$ cat src/rtl/core_issue_ctrl.sv
// Two-wide in-order issue control: scoreboard hazards, pair rules, ex-entry stage.
// Package carries the front-end bundle shared with the fetch side.
package core_issue_pkg;

  typedef struct packed {
    logic long_latency;
    logic mem_op;
    logic single_issue;
  } decode_info_t;

  typedef struct packed {
    logic [1:0][4:0] r_reg;
    logic [4:0]      w_reg;
  } reg_info_t;

  typedef struct packed {
    decode_info_t decode_info;
    reg_info_t    reg_info;
    logic [31:0]  pc;
    logic         bpu_predict;
    logic         fetch_excp;
  } inst_t;

  typedef struct packed {
    logic [1:0]      inst_valid;
    inst_t [1:0]     inst;
  } frontend_req_t;

endpackage

module core_issue_ctrl
  import core_issue_pkg::*;
(
  input  logic            clk,
  input  logic            rst_n,
  input  frontend_req_t   frontend_req_i,
  output logic [1:0]      issue_o,
  input  logic            rst_jmp_i,
  input  logic            ex_ready_i,
  output logic [1:0]      ex_valid_o,
  output inst_t [1:0]     ex_inst_o,
  input  logic [1:0]      rel_valid_i,
  input  logic [1:0][4:0] rel_reg_i,
  output logic            busy_o
);

  logic [31:0]  busy_q;
  logic [31:0]  busy_d;
  logic [1:0]   ex_valid_q;
  logic [1:0]   ex_valid_d;
  inst_t [1:0]  ex_inst_q;
  inst_t [1:0]  ex_inst_d;

  logic [31:0]  rel_mask;
  logic [31:0]  eff_busy;
  logic         ld;
  logic         s0_go;
  logic         s1_go;
  logic         s0_drain_ok;
  logic         pair_raw;
  logic         pair_waw;
  logic         pair_mem;
  logic         pair_single;

  inst_t i0;
  inst_t i1;

  assign i0 = frontend_req_i.inst[0];
  assign i1 = frontend_req_i.inst[1];

  function automatic logic sb_free(
    input inst_t       in,
    input logic [31:0] eb
  );
    logic ok;
    ok = 1'b1;
    for (int r = 0; r < 2; r++) begin
      if (in.reg_info.r_reg[r] != 5'd0 &&
          eb[in.reg_info.r_reg[r]])
        ok = 1'b0;
    end
    if (in.reg_info.w_reg != 5'd0 &&
        eb[in.reg_info.w_reg])
      ok = 1'b0;
    return ok;
  endfunction

  always_comb begin
    rel_mask = '0;
    for (int k = 0; k < 2; k++) begin
      if (rel_valid_i[k])
        rel_mask[rel_reg_i[k]] = 1'b1;
    end
    rel_mask[0] = 1'b0;
  end

  // Release bypass: a register freed this cycle no longer blocks issue.
  assign eff_busy = busy_q & ~rel_mask;

  assign ld = ex_ready_i | (ex_valid_q == 2'b00);

  assign s0_drain_ok = !i0.decode_info.single_issue ||
                       (busy_q == '0 && ex_valid_q == 2'b00);

  assign s0_go = rst_n &&
                 ld &&
                 frontend_req_i.inst_valid[0] &&
                 !rst_jmp_i &&
                 sb_free(i0, eff_busy) &&
                 s0_drain_ok;

  assign pair_raw =
    i0.reg_info.w_reg != 5'd0 &&
    (i1.reg_info.r_reg[0] == i0.reg_info.w_reg ||
     i1.reg_info.r_reg[1] == i0.reg_info.w_reg);

  assign pair_waw =
    i0.reg_info.w_reg != 5'd0 &&
    i1.reg_info.w_reg == i0.reg_info.w_reg;

  assign pair_mem = i0.decode_info.mem_op &
                    i1.decode_info.mem_op;

  assign pair_single = i0.decode_info.single_issue |
                       i1.decode_info.single_issue;

  assign s1_go = s0_go &&
                 frontend_req_i.inst_valid[1] &&
                 !pair_single &&
                 sb_free(i1, eff_busy) &&
                 !pair_raw &&
                 !pair_waw &&
                 !pair_mem;

  assign issue_o = {s1_go, s0_go};

  always_comb begin
    busy_d = busy_q & ~rel_mask;
    // Killed ops never reach writeback, so their claim is dropped here.
    if (rst_jmp_i && !ex_ready_i) begin
      for (int s = 0; s < 2; s++) begin
        if (ex_valid_q[s] &&
            ex_inst_q[s].decode_info.long_latency &&
            ex_inst_q[s].reg_info.w_reg != 5'd0)
          busy_d[ex_inst_q[s].reg_info.w_reg] = 1'b0;
      end
    end
    if (s0_go && i0.decode_info.long_latency &&
        i0.reg_info.w_reg != 5'd0)
      busy_d[i0.reg_info.w_reg] = 1'b1;
    if (s1_go && i1.decode_info.long_latency &&
        i1.reg_info.w_reg != 5'd0)
      busy_d[i1.reg_info.w_reg] = 1'b1;
    busy_d[0] = 1'b0;
  end

  always_comb begin
    ex_valid_d = ex_valid_q;
    ex_inst_d  = ex_inst_q;
    unique case (1'b1)
      rst_jmp_i: begin
        ex_valid_d = 2'b00;
      end
      (!rst_jmp_i && ld): begin
        ex_valid_d = issue_o;
        ex_inst_d  = frontend_req_i.inst;
      end
      default: ;
    endcase
  end

  always_ff @(posedge clk) begin
    if (!rst_n) begin
      busy_q     <= '0;
      ex_valid_q <= 2'b00;
    end else begin
      busy_q     <= busy_d;
      ex_valid_q <= ex_valid_d;
    end
  end

  always_ff @(posedge clk) begin
    ex_inst_q <= ex_inst_d;
  end

  assign ex_valid_o = ex_valid_q;
  assign ex_inst_o  = ex_inst_q;
  assign busy_o     = |busy_q;

endmodule
$ cat config.mk
export PLATFORM = asap7
export DESIGN_NAME = core_issue_ctrl
export DESIGN_NICKNAME = d
export VERILOG_FILES = /design/src/rtl/core_issue_ctrl.sv
export SDC_FILE = /design/constraint.sdc
export NUM_CORES = 1
export LEC_CHECK = 0
export BUFFER_PORTS_ARGS = -buffer_cell BUFx4_ASAP7_75t_R
export CORE_MARGIN = 1
export CORE_UTILIZATION = 51
export CORNER = BC
export DETAILED_ROUTE_END_ITERATION = 12
export PLACE_DENSITY = 0.76
export SYNTH_ARGS = -nofsm -noshare
export SYNTH_HDL_FRONTEND = slang
export SYNTH_SLANG_ARGS = --single-unit
$ cat constraint.sdc
# times in ps, capacitances in fF
create_clock -name clk -period 350 [get_ports clk]
set_clock_uncertainty 5 [all_clocks]
set_input_delay 17.5 -clock clk [delete_from_list [all_inputs] [get_ports clk]]
set_output_delay 17.5 -clock clk [all_outputs]
set_load 2 [all_outputs]
# After elaboration in Yosys (flattened, before gate mapping)
# Cells that the tools add are included.
[word_totals] ff_bits=138 input_bits=122 output_inout_bits=109 word_cells=148
[classes] magnitude_cmp=16 n_eq_ne=3 mux=39 n_bitwise=12 reduce_logical=57
[ops] op="$mux 32" count=8
[ops] op="$and 32x32->32" count=3
[ops] op="$not 32->32" count=3
[ops] op="$or 32x32->32" count=3
[ops] op="$lt 5x6->1 const B" count=10
[ops] op="$reduce_bool 5->1" count=8
[ops] op="$logic_and 1x1->1" count=36
[ops] op="$logic_not 32->1" count=1
[ops] op="$reduce_or 32->1" count=1
[ops] op="$bmux 1 s5" count=6
[ops] op="$demux 1 s5" count=6
[ops] op="$ge 5x1->1 const B" count=6
[ops] op="$mux 1" count=18
[ops] op="$eq 5x5->1" count=3
[ops] op="$logic_not 1->1" count=7
[ops] op="$pmux 2 s2" count=1
[ops] op="$logic_not 2->1" count=1
[ops] op="$logic_or 1x1->1" count=2
[ops] op="$or 1x1->1" count=2
[ops] op="$reduce_bool 2->1" count=1
[ops] op="$and 1x1->1" count=1

# Depth between registers and ports, before layout
# Gate-level depths: netlist (run 1).
[logic_depth] word_depth=26 ltp_mapped=13 mapped_depth_nobuf=10

# Least setup slack after synthesis (run 1)
# OpenSTA, ideal clock, no wires.
[synth_timing] kind="reg2reg" start="reg busy_q[23]" end="reg busy_q[12]" setup_time_ps=15.1 arrival_ps=293.3 required_ps=329.9 slack_ps=36.7 stages_incl_launch_ff=12 period_less_slack_ps=313.3 cell_sequence="DFFHQNx1 AND4x1 AND5x1 AND4x1 AO21x1 AND4x1 OA211x2 AND4x1 AND4x2 BUFx6f AND4x1 OA21x2"
[synth_between] elab_chain_len=18 elab_cells_between_ends=43 cone_classes="20 x mux; 2 x bitwise; 21 x reduce/logical"
[synth_lines] item="start, declared" line_no="47" source="logic [31:0] busy_q;"
[synth_lines] item="start signal, assigned" line_no="177" source="busy_q <= busy_d;"
[synth_lines] item="$and 32x32->32" line_no="98" source="assign eff_busy = busy_q & ~rel_mask;"
[synth_lines] item="$bmux 1 s5" line_no="79" source="eb[in.reg_info.r_reg[r]])"
[synth_lines] item="$mux 1 (implied by the code)" line_no="79"
[synth_lines] item="$logic_and 1x1->1" line_no="78" source="if (in.reg_info.r_reg[r] != 5'd0 &&"
[synth_lines] item="$mux 1 (2 in series)" line_no="78"
[synth_lines] item="$mux 1" line_no="82" source="if (in.reg_info.w_reg != 5'd0 &&"
[synth_lines] item="$logic_and 1x1->1" line_no="108" source="!rst_jmp_i &&"
[synth_lines] item="$logic_and 1x1->1" line_no="109" source="sb_free(i0, eff_busy) &&"
[synth_lines] item="$logic_and 1x1->1" line_no="127" source="assign s1_go = s0_go &&"
[synth_lines] item="$logic_and 1x1->1" line_no="128" source="frontend_req_i.inst_valid[1] &&"
[synth_lines] item="$logic_and 1x1->1" line_no="129" source="!pair_single &&"
[synth_lines] item="$logic_and 1x1->1" line_no="130" source="sb_free(i1, eff_busy) &&"
[synth_lines] item="$logic_and 1x1->1" line_no="131" source="!pair_raw &&"
[synth_lines] item="$logic_and 1x1->1" line_no="132" source="!pair_waw &&"
[synth_lines] item="$logic_and 1x1->1 (2 in series)" line_no="151" source="if (s1_go && i1.decode_info.long_latency &&"
[synth_lines] item="$mux 32 (*)" line_no="151"
# Mark *: on every way between the ends. The rest lies on a longest branch, timed or not. The select of a mux whose other input is x is not followed.
# A chain may end at the register's enable or synchronous reset.

# Worst setup path in the final report (run 1)
[layout_timing] start="reg busy_q[23]" end="out issue_o[1]"
[layout_between] elab_chain_len=15 elab_cells_between_ends=36 cone_classes="18 x mux; 1 x bitwise; 17 x reduce/logical"
[layout_lines] item="$and 32x32->32" line_no="98"
[layout_lines] item="$bmux 1 s5" line_no="79"
[layout_lines] item="$mux 1 (implied by the code)" line_no="79"
[layout_lines] item="$logic_and 1x1->1" line_no="78"
[layout_lines] item="$mux 1 (2 in series)" line_no="78"
[layout_lines] item="$mux 1" line_no="82"
[layout_lines] item="$logic_and 1x1->1" line_no="108"
[layout_lines] item="$logic_and 1x1->1" line_no="109"
[layout_lines] item="$logic_and 1x1->1" line_no="127"
[layout_lines] item="$logic_and 1x1->1" line_no="128"
[layout_lines] item="$logic_and 1x1->1 (*)" line_no="129"
[layout_lines] item="$logic_and 1x1->1 (*)" line_no="130"
[layout_lines] item="$logic_and 1x1->1 (*)" line_no="131"
[layout_lines] item="$logic_and 1x1->1 (*)" line_no="132"
[layout_lines] item="end, declared" line_no="37" source="output logic [1:0] issue_o,"
# Marked as above.

==> qor.txt, run 1 <==
minimum clock period: 356 ps
top achievable clock speed: 2810 MHz
largest net degree at the start of global routing: 116
Routed WL per cell: 2.74 um
DIE HEIGHT: 18.8 um
Routed Antenna Nets: 0
Ports: 231
finished layout cell area: 196 um^2
P_leak: 0.125 uW
WL M4: 786 um
hold slack final: 0.255 ps
first-iteration detailed-routing DRC count: 562
Gate power share: 28.6%
Die Wd: 18.8 um
footprint of the multi-input gates: 88.9 um^2
Worst Max-Slew Pin Slew: 328 ps
Worst Setup Start Kind: register
CTS tree: done
unrepaired setup endpoints after global routing: true
largest family of logic cells by synthesized area: simple AND/OR/NAND/NOR gates
failing checks: slew limit, setup timing
crit-path max FO: 3
layout net count: 1902
post-synthesis sequential area ratio: 27.6%
maximum VDD drop: 5060 uV
Synth warnings: 1
diode count: 0
most common library cells after synthesis: 169 x INVx1, 163 x AO21x1, 137 x DFFHQNx1, 121 x NOR2x1, 93 x AND3x1
Top FF cell, synth: DFFHQNx1
WL M2: 1.54 mm
core area: 281 um^2
# H-tree levels: 4
Simple-Gate Fraction of Synth Area: 31.3%
max-cap violation count: 0
post-synth top area share: 27.6%
Final Cycle Share: 102%
drt first pass iters: 5
switching pwr: 616 uW
final setup fails: 3
final hold viol count: 0
Worst Hold Class: primary input to register
count of cell types in the netlist: 45
Clock transition at path regs: 17 ps
Total Die Area: 355 um^2
Max clock buf depth: 2
max_slew headroom: -2.46%
most frequent cell after synthesis: INVx1
Clock Root Buffer: BUFx4
Worst Setup End Kind: output pin
clock sinks: 137
share of cells above drive strength 1: 45.2%
XOR/XNOR Fraction of Synth Area: 1.66%
total CTS buffers: 17
Final WS setup: -5.96 ps
first-pass GRT wire length: 7.67 mm
Internal Power: 1280 uW
detailed-route wire length: 5.24 mm
Syn Area/Cell: 0.112 um^2
top post-synthesis cells by area: DFFHQNx1 28%, AO21x1 9.9%, NOR2x1 7.3%, AND3x1 5.6%, INVx1 5.1%
Area after DPL: 165 um^2
adder-cell share of the synthesized area: 0%
gr usage total: 17.2%
# port buffers: 230
Synth Cell Area: 145 um^2
DR vias: 15500
clock power share: 35.3%
Final HPWL DP: 3.32 mm
status: finished, violations left
GR Overflow Total: 0
DRC Markers: 0
GPL Wtd Cong: 0.696
CP Class: register to output pin
Syn Nets: 1410
Layout Utilization: 69.9%
largest area contributor in the netlist: DFFHQNx1
Sequential Power Share: 36.2%
Critical Path RT: 328 ps
Slew Limit Fails: 25
Worst Path Arrival: 333 ps
Cell Pwr Density: 9660 nW/um^2
Yosys reg bits: 137
Sw Share: 32.4%
num rows: 62
Via density: 8.07
Syn Inst Count: 1288
vias in the first global route: 13900
filler instances: 1288
Initial Util: 51.4%
FF+latch area: 39.9 um^2
Synth-to-Final Area Change: 35.9%
Worst-Skew Late Latency: 64 ps
post-synthesis compound-gate area fraction: 28.4%
Post-synth ARST share: 0%
M3 WL: 2.63 mm
## logic make-up after synthesis
kind of cell | count (synthesis)
buffers and inverters | 273
flip-flops | 137
XOR/XNOR | 15
AO/OA/AOI/OAI | 379
AND/OR/NAND/NOR | 484
## cells in the final DEF (no fill, tap or decap), types with 48 or more instances in the layout
cell,synthesis,routed
BUFx2,85,312
BUFx4,3,230
INVx1,169,169
AO21x1,163,163
DFFHQNx1,137,137
NOR2x1,121,121
AND3x1,93,93
AND4x1,58,57
OA21x2,57,57
AND2x2,49,48
## what timing repair did
action                     in CTS  in global routing
setup endpoints to repair       2                  2
resized for setup               8                  0
gates cloned                    1                  0
hold endpoints to repair      137                  0
pin swaps                      13                  4
setup buffers                  13                  2
hold buffers                  312                  0
## layout make-up
cell class,count,area share (%)
clock buffer,18,1.94
clock inverter,14,1.68
inverter,170,3.80
multi-input combinational,878,45.2
sequential,137,20.3
tap,124,1.84
timing repair buffer,576,25.2
## power by group through the flow
stage          combinational [uW]  sequential (uW)  clock (uW)
6_report                      542              686         669
5_1_grt                       555              688         685
4_1_cts                       523              683         663
3_5_place_dp                  425              699           0
3_3_place_gp                  423              699           0
2_1_floorplan                 292              686           0
## registers in the layout, indices dropped and copies added (netlist names)
name	count
busy_q	31
ex_valid_o	2
ex_inst_o	104
## path summary, 6_finish.rpt
check / depth (start not counted) / from / endpoint / slack, ps
setup reg to reg: 12 / busy_q[23]$_SDFF_PN0_ / busy_q[27]$_SDFF_PN0_ / -0.7
hold / removal: 5 / frontend_req_i[72] / ex_inst_o[72]$_DFFE_PP_ / 0.3
setup / recovery: 9 / busy_q[23]$_SDFF_PN0_ / issue_o[1] / -6
hold reg to reg: 2 / ex_inst_o[91]$_DFFE_PP_ / ex_inst_o[91]$_DFFE_PP_ / 46
## through the flow
step	setup TNS [ps]	std cells	power (uW)	worst slack (ps)
after floorplan	0	1288	978	36.7
after CTS	-10.4	1917	1870	-10.4
after detailed placement	0	1559	1120	6.60
final	-9.26	1917	1900	-5.96
after global placement	0	1559	1120	7.02
after global routing	-13.0	1917	1930	-7.35
## routing by layer
layer	vias to the layer above	GRT usage [%]	part of all wire, %
M1	5608	-	-
M2	7864	34.0	29
M3	1699	36.8	50
M4	293	6.51	15
M5	8	6.12	5.5
M6	0	0	0.095
M7	-	0	0
## critical path: stages, from the launching register on
cell and delay, ps:
DFFHQNx1 43, AND4x1 25, AND5x1 27, AND4x2 29, AO21x1 15, AND4x1 28
OA211x2 22, AND4x1 27, AND4x2 34, BUFx6f 16
Power figures use the tool's default switching activity.
==> inputs of run 2 (changes only) <==
Settings changed: PLACE_DENSITY 0.76 to 0.79.
Clock period 350 ps to 300 ps, I/O delays scaled along.
==> run 2 against run 1 <==
- the run still ends with slew limit, setup timing unresolved
- largest cell class unchanged
- cell count grew 9.9%
- setup slack worse by 58 ps
- global-route usage is 2.5 points higher
- sequential cell count unchanged
- sequential power is 17% higher
- register-to-register slack worse by 49 ps
- power up 19%
- cell area rose by 8.4%
- via count rose by 11%
- largest power group unchanged
- combinational power up 29%
- clock power grew 14%
==> qor.txt, run 2 (same netlist as run 1, synthesis figures left out) <==
status: finished, violations left
failing checks: slew limit, setup timing
diode count: 0
layout net count: 2092
Ports: 231
# H-tree levels: 4
Worst Setup End Kind: output pin
Final WS setup: -63.5 ps
Max clock buf depth: 2
Clock Root Buffer: BUFx4
clock sinks: 137
detailed-route wire length: 6.02 mm
dpl ws: -33.9 ps
Layout Utilization: 75.7%
Final Cycle Share: 121%
Worst Path Arrival: 344 ps
CP Class: register to output pin
CTS tree: done
total CTS buffers: 17
minimum clock period: 364 ps
drt first pass iters: 4
GR Overflow Total: 0
DR vias: 17200
Slew Limit Fails: 72
final setup fails: 57
Worst Hold Class: primary input to register
Synth-to-Final Area Change: 47.3%
first-pass GRT wire length: 8.67 mm
Worst-Skew Late Latency: 68 ps
core area: 281 um^2
Final Instance Count excl. Fillers: 2107
Routed Antenna Nets: 0
largest net degree at the start of global routing: 137
Initial Util: 51.4%
most common cell after layout, fill and taps aside: BUFx2
Worst Setup Start Kind: register
unrepaired setup endpoints after global routing: true
Routed WL per cell: 2.85 um
Die Wd: 18.8 um
gr usage total: 19.7%
num rows: 62
Final HPWL DP: 3.58 mm
first-iteration detailed-routing DRC count: 667
Cell Pwr Density: 10600 nW/um^2
commonest non-fill, non-tap cells in the layout: 360 x BUFx2, 229 x BUFx4, 167 x INVx1
vias in the first global route: 15300
maximum VDD drop: 7540 uV
share of cells above drive strength 1: 50.7%
Clock transition at path regs: 15 ps
Worst Max-Slew Pin Slew: 379 ps
final hold viol count: 0
max_slew headroom: -18.4%
P_leak: 0.144 uW
Total Die Area: 355 um^2
crit-path max FO: 2
# port buffers: 230
top achievable clock speed: 2750 MHz
DIE HEIGHT: 18.8 um
DRC Markers: 0
placed cells: 1696
max reg flops: 104
max-cap violation count: 0
GPL Wtd Cong: 0.698
Via density: 8.14
Critical Path RT: 280 ps
[run 2: critical path, cell delays in order (launching register included)]
cell,delay (ps)
DFFHQNx1,43
AND4x1,23
AND5x1,26
AND4x2,30
AO21x1,15
AND4x1,28
OA211x2,21
AND4x1,26
AND4x2,32
BUFx6f,15
BUFx6f,11
[run 2: worst paths after layout]
check / start / cells past startpoint / slack, ps / endpoint
worst min-delay path: frontend_req_i[30] / 5 / 0.3 / ex_inst_o[30]$_DFFE_PP_
worst max register to register: busy_q[6]$_SDFF_PN0_ / 13 / -50 / busy_q[2]$_SDFF_PN0_
worst max-delay path: busy_q[6]$_SDFF_PN0_ / 10 / -64 / issue_o[1]
worst min register to register: ex_inst_o[40]$_DFFE_PP_ / 2 / 46 / ex_inst_o[40]$_DFFE_PP_
[run 2: timing repair]
action	in CTS	in global routing
endpoints found under the hold margin	137	11
hold buffers	350	11
pin swaps	21	10
gates cloned	4	0
endpoints found under the setup margin	34	35
setup buffers	13	3
resized for setup	21	2
[run 2: power breakdown]
| part | internal [uW] | switching (uW) |
|---|---|---|
| Sequential | 745 | 55.0 |
| Combinational | 385 | 314 |
| Clock | 402 | 360 |
| Total | 1530 | 729 |
[run 2: per-layer routing]
metal  global-route usage [%]  routed length (um)  vias to the layer above
M1                          -                   -                     5988
M2                       36.4                1530                     8447
M3                       42.1                2980                     2197
M4                       7.23                 972                      500
M5                       9.93                 515                       18
M6                          0                  10                        2
M7                      0.347                   5                        -
[run 2: metrics by stage]
step	hold slack, ps	setup TNS (ps)	cell area, um^2	total power, uW
2_1_floorplan	13.6	-88.8	145	1140
3_3_place_gp	30.9	-922	178	1340
3_5_place_dp	31.1	-948	178	1350
4_1_cts	0.0401	-1307	212	2190
5_1_grt	0.336	-1610	213	2290
6_report	0.298	-1843	213	2260
[run 2: layout make-up]
type | count | area, um^2
inverters | 170 | 7.49
repair buffers | 766 | 67.0
multi-input cells | 878 | 88.9
fillers | 1055 | 68.2
well taps | 124 | 3.62
clock inverters | 12 | 1.91
clock buffers | 20 | 3.95
flip-flops and latches | 137 | 40.0
==> inputs of run 3 (changes only) <==
Settings changed: GPL_TIMING_DRIVEN set to 0.
==> run 3 against run 2 <==
- the flow finishes with violations (setup timing)
- critical path depth rose by 1
- worst hold slack improved by 0.39 ps
- setup slack got worse by 13 ps
- first-iteration DRC count fell by 24%
- global-route usage fell by 1.3 points
- combinational power fell by 1%
- clock power rose by 3.8%
- sequential share of layout area rose by 0.76 points
- power rose by 0.52%
- critical path type unchanged
- highest routed layer is now M6
==> qor.txt, run 3 (same netlist as run 1, synthesis figures left out) <==
# port buffers: 213
detailed-route wire length: 5.89 mm
Total Die Area: 355 um^2
Slew Limit Fails: 0
DRC Markers: 0
finished layout cell area: 205 um^2
Worst Max-Slew Pin Slew: 109 ps
final hold viol count: 0
GR M2 Demand/Resource: 36.3%
failing checks: setup timing
Synth-to-Final Area Change: 41.7%
Initial Util: 51.4%
commonest non-fill, non-tap cells in the layout: 430 x BUFx2, 215 x BUFx4, 167 x INVx1
CTS tree: done
total CTS buffers: 17
top achievable clock speed: 2660 MHz
DIE HEIGHT: 18.8 um
r2r worst-path depth: 12
GRT M3 Usage: 38.7%
Die Wd: 18.8 um
# H-tree levels: 4
share of cells above drive strength 1: 48.7%
filler instances: 1221
unrepaired setup endpoints after global routing: true
Routed WL per cell: 2.90 um
final setup fails: 34
Final WS setup: -76.6 ps
core area: 281 um^2
clock sinks: 137
Cell Pwr Density: 11100 nW/um^2
most common cell after layout, fill and taps aside: BUFx2
Area after DPL: 170 um^2
num rows: 62
diode count: 0
Global Route M4 Usage: 7.16%
Final HPWL DP: 3.57 mm
first-iteration detailed-routing DRC count: 508
minimum clock period: 377 ps
Layout Utilization: 72.9%
DR vias: 16700
Clock Root Buffer: BUFx4
CP Class: register to output pin
max-cap violation count: 0
Worst Setup Start Kind: register
hold slack final: 0.684 ps
Final Cycle Share: 126%
first-pass GRT wire length: 8.15 mm
Clock transition at path regs: 13 ps
Routed Antenna Nets: 0
maximum VDD drop: 6050 uV
max reg flops: 104
Via density: 8.25
largest net degree at the start of global routing: 17
P_leak: 0.132 uW
vias in the first global route: 14600
Worst-Skew Late Latency: 66 ps
crit-path max FO: 2
max_slew headroom: 66.0%
GR Overflow Total: 0
GRT busiest layer: M3
layout net count: 2011
GPL Wtd Cong: 0.671
hold path depth: 5
Max clock buf depth: 2
Worst Path Arrival: 357 ps
Critical Path RT: 280 ps
Worst Setup End Kind: output pin
status: finished, violations left
drt first pass iters: 4
gr usage total: 18.4%
Ports: 231
Worst Hold Class: primary input to register
total power: 2270 uW
[run 3: changes by cell type in the layout (fill, tap and decap cells not counted), moves of 2 or more]
cell and delta:
BUFx4f -2, BUFx6f -8, BUFx2 +70, INVx5 -2, DFFHQNx2 +2, BUFx4 -14
INVx8 +2, BUFx3 -129, DFFHQNx1 -2
[run 3: report_power, final]
group	switching (uW)	leakage, uW	total [uW]	internal [uW]
Combinational	322	0.105	690	368
Clock	371	0.00512	792	421
Sequential	46.7	0.0217	791	745
Total	739	0.132	2270	1530
[run 3: routing by layer]
metal | wire (um) | share of wire, % | up-vias
M2 | 1620 | 28 | 8387
M1 | - | - | 5826
M3 | 2910 | 49 | 2072
M5 | 403 | 6.8 | 4
M4 | 946 | 16 | 418
M6 | 1 | 0.017 | 0
M7 | 0 | 0 | -
[run 3: what timing repair did]
action	CTS	global route
endpoints found under the hold margin	136	40
setup endpoints to repair	35	35
hold buffers	307	40
pin swaps	10	4
setup buffers	16	5
resized for setup	24	6
gates cloned	2	1
[run 3: worst max-delay path: stages (launching register included)]
cell,delay (ps)
DFFHQNx2,42
AND4x1,24
AND5x1,28
AND4x2,30
AO21x1,15
AND4x1,26
OA211x2,21
AND4x1,29
AND4x2,34
BUFx6f,15
BUFx6f,11
BUFx6f,11
[run 3: cell type report]
class,instances,area [um^2],area share [%]
inverters,170,7.49,3.66
repair buffers,582,49.5,24.2
clock buffers,19,4.04,1.97
plain buffers,103,8.89,4.34
multi-input cells,878,88.9,43.4
clock inverters,13,2.32,1.13
flip-flops and latches,137,40.0,19.5
well taps,124,3.62,1.77
[run 3: final timing paths]
check | endpoint | slack [ps] | from
max reg2reg | busy_q[20]$_SDFF_PN0_ | -53 | busy_q[29]$_SDFF_PN0_
max | issue_o[1] | -77 | busy_q[29]$_SDFF_PN0_
min | ex_inst_o[15]$_DFFE_PP_ | 0.7 | frontend_req_i[15]
min reg2reg | ex_inst_o[39]$_DFFE_PP_ | 46 | ex_inst_o[39]$_DFFE_PP_
[run 3: per-stage QoR]
stage               cells  setup slack, ps  TNS (ps)
global route         2026            -81.5     -1807
detailed placement   1625            -68.6     -2212
CTS                  1982            -73.5     -1560
finish               2026            -76.6     -1670
global placement     1625            -69.7     -2253
floorplan            1288            -4.03     -88.8
